File: config.mk
export PLATFORM = asap7
export DESIGN_NAME = sine_voice_scheduler_flat
export DESIGN_NICKNAME = d
export VERILOG_FILES = /design/src/rtl/sine_voice_scheduler_if.sv /design/src/rtl/sine_voice_scheduler.sv /design/src/flat_wrapper.sv
export SDC_FILE = /design/constraint.sdc
export NUM_CORES = 1
export LEC_CHECK = 0
export BUFFER_PORTS_ARGS = -buffer_cell BUFx3_ASAP7_75t_R
export CORE_MARGIN = 1.5
export CORE_UTILIZATION = 60
export CORNER = WC
export DETAILED_ROUTE_END_ITERATION = 10
export PLACE_DENSITY = 0.89
export SYNTH_ARGS = -nofsm -noshare
export SYNTH_HDL_FRONTEND = slang
export SYNTH_SLANG_ARGS = --single-unit
File: constraint.sdc
# times in ps, capacitances in fF
create_clock -name clk_i -period 1900 [get_ports clk_i]
set_input_delay 380 -clock clk_i [delete_from_list [all_inputs] [get_ports clk_i]]
set_output_delay 380 -clock clk_i [all_outputs]
set_load 2 [all_outputs]
File: src/rtl/sine_voice_scheduler_if.sv
// Mixed-sample output stream: valid/ready handshake carrying one signed sample.
interface sine_voice_scheduler_if #(
    parameter int SAMPLE_W = 24
);
    logic                valid;
    logic                ready;
    logic [SAMPLE_W-1:0] sample;

    modport master (output valid, output sample, input ready);
    modport slave  (input valid, input sample, output ready);
endinterface

File: src/rtl/sine_voice_scheduler.sv
// Shares one 1-cycle-latency sine LUT among NUM_VOICES phase accumulators.
// Each sample tick scans every voice, mixes the LUT words and offers the
// average on a valid/ready stream; ticks that land on a pending sample are
// dropped and flagged on overrun_o.
module sine_voice_scheduler #(
    parameter int NUM_VOICES = 4,
    parameter int PHASE_W    = 32,
    parameter int ADDR_W     = 5,
    parameter int SAMPLE_W   = 24,
    parameter int SAMPLE_DIV = 1024
) (
    input  logic                          clk_i,
    input  logic                          reset_i,
    input  logic                          cfg_valid_i,
    input  logic [$clog2(NUM_VOICES)-1:0] cfg_voice_i,
    input  logic [PHASE_W-1:0]            cfg_step_i,
    input  logic                          cfg_enable_i,
    output logic [ADDR_W-1:0]             lut_addr_o,
    input  logic [SAMPLE_W-1:0]           lut_data_i,
    sine_voice_scheduler_if.master        out_if,
    output logic                          overrun_o
);
    localparam int VW    = $clog2(NUM_VOICES);
    localparam int ACC_W = SAMPLE_W + VW;
    localparam int CNT_W = $clog2(SAMPLE_DIV);

    typedef enum logic [1:0] {IDLE, SCAN, DRAIN, HOLD} state_t;

    state_t                                 state_q, state_d;
    logic [CNT_W-1:0]                       cnt_q, cnt_d;
    logic [VW-1:0]                          k_q, k_d;
    logic [NUM_VOICES-1:0][PHASE_W-1:0]     phase_q, phase_d;
    logic [NUM_VOICES-1:0][PHASE_W-1:0]     step_sh_q, step_sh_d;
    logic [NUM_VOICES-1:0][PHASE_W-1:0]     step_q, step_d;
    logic [NUM_VOICES-1:0]                  en_sh_q, en_sh_d;
    logic [NUM_VOICES-1:0]                  en_q, en_d;
    logic signed [ACC_W-1:0]                acc_q, acc_d;
    logic                                   rd_vld_q, rd_vld_d;
    logic                                   rd_en_q, rd_en_d;
    logic [ADDR_W-1:0]                      addr_q, addr_d;
    logic                                   valid_q, valid_d;
    logic [SAMPLE_W-1:0]                    sample_q, sample_d;
    logic                                   overrun_q, overrun_d;

    logic                                   tick;
    logic [VW-1:0]                          k_nxt;
    logic signed [ACC_W-1:0]                lut_ext;
    logic signed [ACC_W-1:0]                acc_shr;

    // Next-state: tick counter, shadow config, scan sequencing and mixing.
    always_comb begin
        tick      = (cnt_q == CNT_W'(SAMPLE_DIV - 1));
        cnt_d     = tick ? '0 : cnt_q + 1'b1;
        k_nxt     = k_q + 1'b1;
        lut_ext   = ACC_W'($signed(lut_data_i));
        acc_shr   = '0;
        state_d   = state_q;
        k_d       = k_q;
        phase_d   = phase_q;
        step_sh_d = step_sh_q;
        en_sh_d   = en_sh_q;
        step_d    = step_q;
        en_d      = en_q;
        acc_d     = acc_q;
        rd_vld_d  = 1'b0;
        rd_en_d   = 1'b0;
        addr_d    = addr_q;
        valid_d   = valid_q;
        sample_d  = sample_q;
        // A tick that finds a sample still pending is dropped.
        overrun_d = tick & valid_q;

        if (cfg_valid_i) begin
            step_sh_d[cfg_voice_i] = cfg_step_i;
            en_sh_d[cfg_voice_i]   = cfg_enable_i;
        end

        // LUT word for the voice issued last cycle; disabled voices add 0.
        if (rd_vld_q && rd_en_q)
            acc_d = acc_q + lut_ext;

        case (state_q)
            IDLE: begin
                if (tick && !valid_q) begin
                    state_d = SCAN;
                    step_d  = step_sh_q;
                    en_d    = en_sh_q;
                    acc_d   = '0;
                    k_d     = '0;
                    addr_d  = phase_q[0][PHASE_W-1 -: ADDR_W];
                end
            end
            SCAN: begin
                // addr_q already holds voice k's address; advance its phase.
                rd_vld_d     = 1'b1;
                rd_en_d      = en_q[k_q];
                phase_d[k_q] = en_q[k_q] ? phase_q[k_q] + step_q[k_q] : '0;
                if (k_q == VW'(NUM_VOICES - 1)) begin
                    state_d = DRAIN;
                end else begin
                    k_d    = k_nxt;
                    addr_d = phase_q[k_nxt][PHASE_W-1 -: ADDR_W];
                end
            end
            DRAIN: begin
                acc_shr  = acc_d >>> VW;
                sample_d = acc_shr[SAMPLE_W-1:0];
                valid_d  = 1'b1;
                state_d  = HOLD;
            end
            HOLD: begin
                if (valid_q && out_if.ready) begin
                    valid_d = 1'b0;
                    state_d = IDLE;
                end
            end
            default: state_d = IDLE;
        endcase
    end

    // State registers; reset aborts any scan in progress.
    always_ff @(posedge clk_i) begin
        if (reset_i) begin
            state_q   <= IDLE;
            cnt_q     <= '0;
            k_q       <= '0;
            phase_q   <= '0;
            step_sh_q <= '0;
            en_sh_q   <= '0;
            step_q    <= '0;
            en_q      <= '0;
            acc_q     <= '0;
            rd_vld_q  <= 1'b0;
            rd_en_q   <= 1'b0;
            addr_q    <= '0;
            valid_q   <= 1'b0;
            sample_q  <= '0;
            overrun_q <= 1'b0;
        end else begin
            state_q   <= state_d;
            cnt_q     <= cnt_d;
            k_q       <= k_d;
            phase_q   <= phase_d;
            step_sh_q <= step_sh_d;
            en_sh_q   <= en_sh_d;
            step_q    <= step_d;
            en_q      <= en_d;
            acc_q     <= acc_d;
            rd_vld_q  <= rd_vld_d;
            rd_en_q   <= rd_en_d;
            addr_q    <= addr_d;
            valid_q   <= valid_d;
            sample_q  <= sample_d;
            overrun_q <= overrun_d;
        end
    end

    assign lut_addr_o    = addr_q;
    assign out_if.valid  = valid_q;
    assign out_if.sample = sample_q;
    assign overrun_o     = overrun_q;
endmodule
File: src/flat_wrapper.sv
// flat-port wrapper written by rule: the top's interface ports become plain ports
module sine_voice_scheduler_flat 
#(
    parameter int NUM_VOICES = 4,
    parameter int PHASE_W    = 32,
    parameter int ADDR_W     = 5,
    parameter int SAMPLE_W   = 24,
    parameter int SAMPLE_DIV = 1024
)
  (clk_i, reset_i, cfg_valid_i, cfg_voice_i, cfg_step_i, cfg_enable_i, lut_addr_o, lut_data_i, overrun_o, out_if_valid, out_if_sample, out_if_ready);
  sine_voice_scheduler_if #(.SAMPLE_W(SAMPLE_W)) out_if_i ();
  input  logic clk_i;
  input  logic reset_i;
  input  logic cfg_valid_i;
  input  logic [$clog2(NUM_VOICES)-1:0] cfg_voice_i;
  input  logic [PHASE_W-1:0] cfg_step_i;
  input  logic cfg_enable_i;
  output logic [ADDR_W-1:0] lut_addr_o;
  input  logic [SAMPLE_W-1:0] lut_data_i;
  output logic overrun_o;
  output wire logic [$bits(out_if_i.valid)-1:0] out_if_valid;
  output wire logic [$bits(out_if_i.sample)-1:0] out_if_sample;
  input wire logic [$bits(out_if_i.ready)-1:0] out_if_ready;
  assign out_if_valid = out_if_i.valid;
  assign out_if_sample = out_if_i.sample;
  assign out_if_i.ready = out_if_ready;
  sine_voice_scheduler #(.NUM_VOICES(NUM_VOICES), .PHASE_W(PHASE_W), .ADDR_W(ADDR_W), .SAMPLE_W(SAMPLE_W), .SAMPLE_DIV(SAMPLE_DIV)) u_core (.clk_i(clk_i), .reset_i(reset_i), .cfg_valid_i(cfg_valid_i), .cfg_voice_i(cfg_voice_i), .cfg_step_i(cfg_step_i), .cfg_enable_i(cfg_enable_i), .lut_addr_o(lut_addr_o), .lut_data_i(lut_data_i), .out_if(out_if_i), .overrun_o(overrun_o));
endmodule
==> results.py, run 1 <==
metrics = {
    "status": {
        "status": "finished, final reports clean",
    },
    "clocking": {
        "cts_buffers": 27,
        "cts_tree": "done",
        "htreeDepth": 1,
        "cts_root_buf": "BUFx8",
        "ctsHoldBuffers": 0,
        "cts_buffer_depth": 3,
        "clk_pin_slew_ps": 23,
        "clock_latency_ps": 150,
        "cts.repair.resized": 0,
        "cts_setup_buffers": 0,
        "cts.sinks": 465,
    },
    "critical_path": {
        "cp_max_fo": 29,
        "start_kind": "flip-flop",
        "crit_arrival_ps": 1142,
        "crit_chain": "INVx3 > BUFx2 > AO211x2 > AOI22x1 > INVx1 > FAx1 > AO221x1 > AO31x2 > AO31x2 > AO21x1 > AO221x1 > AO21x1 > XNOR2x1 > OAI22x1",
        "end_kind": "flip-flop",
        "worstRegToRegCells": 14,
        "required_ps": 2017,
        "regToRegSetupSlack_ps": 875,
        "crit_slowest_cell": "DFFHQNx3",
        "worstSetupPathType": "reg -> reg",
        "slowest_delay_ps": 170,
        "r2r_start": "u_core.k_q[0]$_SDFFE_PP0P_",
        "r2r-end": "u_core.phase_q[126]$_SDFFE_PP0P_",
    },
    "layout": {
        "fin_util": 0.5862,
        "n_fill_cell": 2751,
        "final_area_sq_um": 373.6,
        "drive_gt1_frac": 0.3817,
        "antenna_cells": 0,
        "syn2layout_area_growth_pct": -3.484,
        "nets": 2770,
        "regArea_sq_um": 135.7,
        "multiInputGateArea_sq_um": 196.2,
    },
    "detailed_routing": {
        "dr.first_iter.drc_count": 769,
        "vias": 24170,
        "drtPass1Iterations": 4,
        "ant_nets": 0,
        "via_per_inst": 8.171,
        "drc_errors": 0,
        "routed_wirelength_microns": 6796,
        "wl_per_cell_microns": 2.297,
    },
    "pwr": {
        "p_leak_nw": 5219,
        "ir_drop_v": 0.0007265,
        "power.density_mw_per_mm2": 1150,
    },
    "sta": {
        "finalSetupTns_ps": 0,
        "setup_viol": 0,
        "hold_violations": 0,
        "period_share": 0.5396,
        "fin_skew_ps": 20.62,
        "slew_viol_final": 0,
        "rsz0062_at_grt": "false",
        "tightest_slew_ps": 268.7,
        "max_freq_mhz": 975.3,
        "max_slew_margin": 0.1604,
        "fin_crit_ps": 1025,
        "worst_slack_ps": 874.7,
    },
    "placement": {
        "io_buffers": 93,
        "hpwl_microns": 4607,
        "place_area_sq_um": 362.1,
        "gp_congestion": 0.6200,
        "dp_slack_ps": 881.5,
    },
    "min_path": {
        "whs_endpoint": "u_core.phase_q[58]$_SDFFE_PP0P_",
        "min_from": "u_core.phase_q[58]$_SDFFE_PP0P_",
        "hp-class": "reg -> reg",
        "hold_depth": 1,
    },
    "logic_synthesis": {
        "ys_ff_latch": 465,
        "synthTopCellsByArea": "DFFHQNx1, OA211x2, NAND2x1",
        "ys.flop_type": "DFFHQNx1",
        "syn_nets": 3170,
        "synth_most_common_cell": "BUFx2",
        "ys_types": 51,
        "syn_area_per_cell_sq_um": 0.1247,
        "synth_warnings": 1,
        "syn-instance-count": 3105,
        "synth-seq-area-share": 0.3503,
        "yosys.area.top_type": "DFFHQNx1",
        "syn-cell-area_sq_um": 387.1,
        "synth_top_area_frac": 0.3503,
        "synth_common_cells": "BUFx2, DFFHQNx1, NAND2x1",
        "synthArstFlopShare": 0,
    },
    "die": {
        "dieHeight_microns": 28.40,
        "initial_utilization": 0.6074,
        "die_x_microns": 28.40,
        "die_area_sq_um": 806.5,
        "core.rowCount": 93,
        "io_pins": 94,
        "coreArea_sq_um": 637.3,
    },
    "global_routing": {
        "grt_max_degree": 127,
        "grt_pass1_wl_microns": 10810,
        "grt_pass1_vias": 21909,
        "grt-ovfl-total": 0,
        "gr-usage-all-layers": 0.09848,
    },
    "flow_run": {
        "drv_cap": 0,
    },
}
-- worst max-delay path by stage --
stage | from | to | slack (ps)
after floorplan | lut_data_i[0] | u_core.acc_q[22]$_SDFF_PP0_ | 975
after global placement | reset_i | u_core.step_sh_q[84]$_SDFFE_PP0P_ | 892
after detailed placement | reset_i | u_core.step_q[63]$_SDFFE_PP0P_ | 882
after CTS | u_core.k_q[0]$_SDFFE_PP0P_ | u_core.phase_q[126]$_SDFFE_PP0P_ | 887
after global routing | u_core.k_q[0]$_SDFFE_PP0P_ | u_core.phase_q[126]$_SDFFE_PP0P_ | 849
final | u_core.k_q[0]$_SDFFE_PP0P_ | u_core.phase_q[126]$_SDFFE_PP0P_ | 875
-- state kept, by name, indices dropped and copies added (netlist names) --
name,cells
u_core.phase_q,128
u_core.step_q,128
u_core.step_sh_q,128
u_core.acc_q,26
u_core.out_if.sample,24
u_core.cnt_q,10
u_core.lut_addr_o,5
u_core.en_q,4
u_core.en_sh_q,4
u_core.k_q,2
u_core.state_q,2
u_core.out_if.valid,1
u_core.overrun_o,1
u_core.rd_en_q,1
u_core.rd_vld_q,1
-- cell families after synthesis --
family | synth area share
AO/OA/AOI/OAI | 0.2422
XOR/XNOR | 0.05206
adder cells (fa/ha/maj) | 0.01428
buffers and inverters | 0.1427
flip-flops | 0.3503
AND/OR/NAND/NOR | 0.1985
-- layout make-up --
type	instances	share of cell area
clock inverters	9	0.004137
inverters	288	0.03399
repair buffers	122	0.02872
well taps	233	0.01819
clock buffers	40	0.02654
flip-flops and latches	465	0.3631
multi-input cells	1801	0.5253
-- cells in the final DEF (no fill, tap or decap), types with 9 or more instances in the layout --
| cell type | netlist | layout |
|---|---|---|
| BUFx5 | 0 | 9 |
| OR2x2 | 55 | 55 |
| INVx1 | 286 | 285 |
| OAI21x1 | 31 | 31 |
| DFFHQNx1 | 465 | 463 |
| MAJx2 | 39 | 39 |
| AOI211x1 | 12 | 12 |
| AO21x1 | 111 | 110 |
| NOR2x1 | 76 | 76 |
| XOR2x2 | 35 | 35 |
| AND4x1 | 16 | 16 |
| BUFx3 | 22 | 99 |
| AND2x2 | 138 | 138 |
| AO221x1 | 17 | 17 |
| BUFx16f | 0 | 24 |
| XNOR2x2 | 83 | 83 |
| NAND2x1 | 455 | 455 |
| OA211x2 | 435 | 435 |
| AND3x1 | 48 | 48 |
| OAI22x1 | 47 | 47 |
| AO32x1 | 31 | 31 |
| OA21x2 | 27 | 27 |
| BUFx2 | 507 | 20 |
| AO211x2 | 17 | 17 |
| OR3x1 | 33 | 33 |
| AOI21x1 | 15 | 15 |
| NAND3x1 | 10 | 10 |
-- where the power goes --
group / internal, W / switching, W / leakage, nW / total, W
registers: 0.000233 / 0.00000294 / 1190 / 0.000237
logic: 0.00000962 / 0.0000109 / 3810 / 0.0000243
clock network: 0.0000877 / 0.0000803 / 227 / 0.000168
total: 0.000330 / 0.0000941 / 5220 / 0.000430
-- worst max-delay path: cells and delay by family (launching register included) --
| kind | cells | cell delay (ps) |
|---|---|---|
| flops | 1 | 170 |
| xor+xnor | 1 | 48 |
| compound gates | 9 | 438 |
| buf+inv | 3 | 279 |
| fa+ha+maj | 1 | 38 |
-- per-stage QoR --
step	cells	hold WS [ps]	power, W
after floorplan	3105	73.77	0.0002683
after global placement	2909	75.94	0.0002684
after detailed placement	2909	76.88	0.0002689
after CTS	2958	77.12	0.0004306
after global routing	2958	79.09	0.0004381
final	2958	77.64	0.0004296
-- layer usage --
layer,GRT usage,routed length (microns)
M5,0.01199,117
M3,0.2085,3397
M4,0.01626,741
M6,0,0
M7,0.0003472,2
M2,0.2389,2536
Power figures use the tool's default switching activity.
==> inputs of run 2 (changes only) <==
--- a/config.mk
+++ b/config.mk
@@ -7,10 +7,10 @@
 export LEC_CHECK = 0
 export BUFFER_PORTS_ARGS = -buffer_cell BUFx3_ASAP7_75t_R
 export CORE_MARGIN = 1.5
-export CORE_UTILIZATION = 60
+export CORE_UTILIZATION = 57
 export CORNER = WC
 export DETAILED_ROUTE_END_ITERATION = 10
-export PLACE_DENSITY = 0.89
+export PLACE_DENSITY = 0.88
 export SYNTH_ARGS = -nofsm -noshare
 export SYNTH_HDL_FRONTEND = slang
 export SYNTH_SLANG_ARGS = --single-unit
==> constraint.sdc (replaced) <==
# times in ps, capacitances in fF
create_clock -name clk_i -period 866 [get_ports clk_i]
set_input_delay 173.2 -clock clk_i [delete_from_list [all_inputs] [get_ports clk_i]]
set_output_delay 173.2 -clock clk_i [all_outputs]
set_load 2 [all_outputs]
==> run 2 against run 1 <==
Net effect: total power grew 120%; count of clock-buffer cells in the layout shrank 2; sequential power grew 120%; clock skew shrank 0.89 ps; cell count grew 0.81%; via count grew 1.7%; register-to-register slack lost 840 ps; clock power grew 120%; utilization shrank 2.9 points; critical path depth shrank 1.
==> results.py, run 2 (synthesis results as in run 1) <==
metrics = {
    "die": {
        "io_pins": 94,
        "core.rowCount": 96,
        "coreArea_sq_um": 674.6,
        "die_x_microns": 29.06,
        "initial_utilization": 0.5737,
        "die_area_sq_um": 844.4,
        "dieHeight_microns": 29.06,
    },
    "layout": {
        "final_area_sq_um": 375.9,
        "n_fill_cell": 2923,
        "final_common_cell": "DFFHQNx1",
        "most-common-layout-cells": "DFFHQNx1, NAND2x1, OA211x2",
        "reg_top3": "u_core.phase_q: 128 flops, u_core.step_q: 128 flops, u_core.step_sh_q: 128 flops",
        "antenna_cells": 0,
        "nets": 2789,
        "drive_gt1_frac": 0.3853,
        "fin_util": 0.5572,
        "syn2layout_area_growth_pct": -2.889,
    },
    "clocking": {
        "cts.sinks": 465,
        "cts.repair.resized": 0,
        "cts_buffers": 25,
        "cts_buffer_depth": 3,
        "clk_pin_slew_ps": 25,
        "cts_tree": "done",
        "htreeDepth": 1,
        "cts_setup_buffers": 0,
        "clock_latency_ps": 144,
        "ctsHoldBuffers": 0,
        "cts_root_buf": "BUFx8",
    },
    "pwr": {
        "power.density_mw_per_mm2": 2482,
        "finalPower_w": 0.0009329,
        "p_leak_nw": 5294,
        "ir_drop_v": 0.001443,
    },
    "sta": {
        "finalSetupTns_ps": 0,
        "max_slew_margin": 0.1269,
        "max_freq_mhz": 1201,
        "hold_violations": 0,
        "tightest_slew_ps": 279.4,
        "slew_viol_final": 0,
        "period_share": 0.9618,
        "fin_crit_ps": 832.9,
        "setup_viol": 0,
        "rsz0062_at_grt": "false",
        "fin_skew_ps": 19.73,
    },
    "placement": {
        "gp_congestion": 0.5986,
        "io_buffers": 93,
        "place_area_sq_um": 364.6,
        "hpwl_microns": 4760,
    },
    "detailed_routing": {
        "wl_per_cell_microns": 2.312,
        "routed_wirelength_microns": 6893,
        "via_per_inst": 8.244,
        "drc_errors": 0,
        "drtPass1Iterations": 5,
        "dr.first_iter.drc_count": 902,
        "ant_nets": 0,
        "vias": 24583,
    },
    "critical_path": {
        "cp_max_fo": 48,
        "worstRegToRegCells": 13,
        "required_ps": 971,
        "start_kind": "flip-flop",
        "regToRegSetupSlack_ps": 33,
        "crit_chain": "BUFx6f > BUFx2 > AND2x2 > AO211x2 > OA211x2 > OA22x2 > AO31x2 > AO31x2 > AO21x1 > AO221x1 > AO21x1 > XNOR2x1 > OAI22x1",
        "end_kind": "flip-flop",
        "slowest_delay_ps": 123,
        "r2r_start": "u_core.k_q[0]$_SDFFE_PP0P_",
        "crit_arrival_ps": 938,
        "worstSetupPathType": "reg -> reg",
        "crit_slowest_cell": "DFFHQNx3",
        "r2r-end": "u_core.phase_q[126]$_SDFFE_PP0P_",
    },
    "status": {
        "status": "finished, final reports clean",
    },
    "global_routing": {
        "gr-usage-all-layers": 0.09553,
        "grt-ovfl-total": 0,
        "grt_max_degree": 128,
        "grt_pass1_wl_microns": 10970,
        "grt_pass1_vias": 22224,
    },
    "min_path": {
        "whs_endpoint": "u_core.out_if.valid$_SDFFE_PP0P_",
        "hold_depth": 3,
        "min_from": "out_if_ready",
        "hp-class": "in -> reg",
    },
    "flow_run": {
        "drv_cap": 0,
    },
}
[run 2: worst max path at each step]
| stage | start | to | slack [ps] | depth (start not counted) |
|---|---|---|---|---|
| after global routing | u_core.k_q[0]$_SDFFE_PP0P_ | u_core.phase_q[60]$_SDFFE_PP0P_ | 17 | 13 |
| final | u_core.k_q[0]$_SDFFE_PP0P_ | u_core.phase_q[126]$_SDFFE_PP0P_ | 33 | 13 |
| after CTS | u_core.k_q[0]$_SDFFE_PP0P_ | u_core.phase_q[126]$_SDFFE_PP0P_ | 40 | 13 |
| after global placement | u_core.k_q[0]$_SDFFE_PP0P_ | u_core.phase_q[126]$_SDFFE_PP0P_ | 66 | 13 |
| after floorplan | u_core.k_q[0]$_SDFFE_PP0P_ | u_core.phase_q[48]$_SDFFE_PP0P_ | 145 | 17 |
| after detailed placement | u_core.k_q[0]$_SDFFE_PP0P_ | u_core.phase_q[126]$_SDFFE_PP0P_ | 56 | 13 |
[run 2: stage by stage]
stage	instances	hold slack, ps	setup WS (ps)
floorplan	3105	73.77	145.1
global placement	2938	75.70	66.09
detailed placement	2938	76.58	56.34
CTS	2982	73.84	40.47
global route	2982	69.25	16.64
finish	2982	75.17	33.06
[run 2: power by group]
group	switching, W	leakage [nW]	internal, W
Sequential	0.00000646	1190	0.000511
Combinational	0.0000238	3880	0.0000212
Clock	0.000173	226	0.000192
Total	0.000203	5290	0.000724
[run 2: layout make-up]
class	instances	area, sq um	share of cell area
inverters	288	12.70	0.03378
multi-input cells	1801	196.2	0.5221
well taps	241	7.028	0.01870
clock inverters	6	1.356	0.003607
repair buffers	143	12.99	0.03456
clock buffers	38	9.914	0.02638
flip-flops and latches	465	135.7	0.3609
[run 2: metal layers]
| layer | share of wire | vias up | GRT usage | routed length, microns |
|---|---|---|---|---|
| M4 | 0.12 | 184 | 0.01384 | 826 |
| M5 | 0.028 | 2 | 0.01561 | 190 |
| M3 | 0.49 | 1891 | 0.1983 | 3380 |
| M1 | - | 9338 | - | - |
| M2 | 0.36 | 13168 | 0.2351 | 2496 |
| M6 | 0 | 0 | 0 | 0 |
| M7 | 0 | - | 0 | 0 |
[run 2: critical path: cells and delay by family (launching register included)]
family | cells | cell delay, ps
and+or+nand+nor | 1 | 53
DFF | 1 | 123
xor gates and xnor gates | 1 | 48
buffers and inverters | 2 | 152
AOI/OAI and AO/OA | 9 | 405
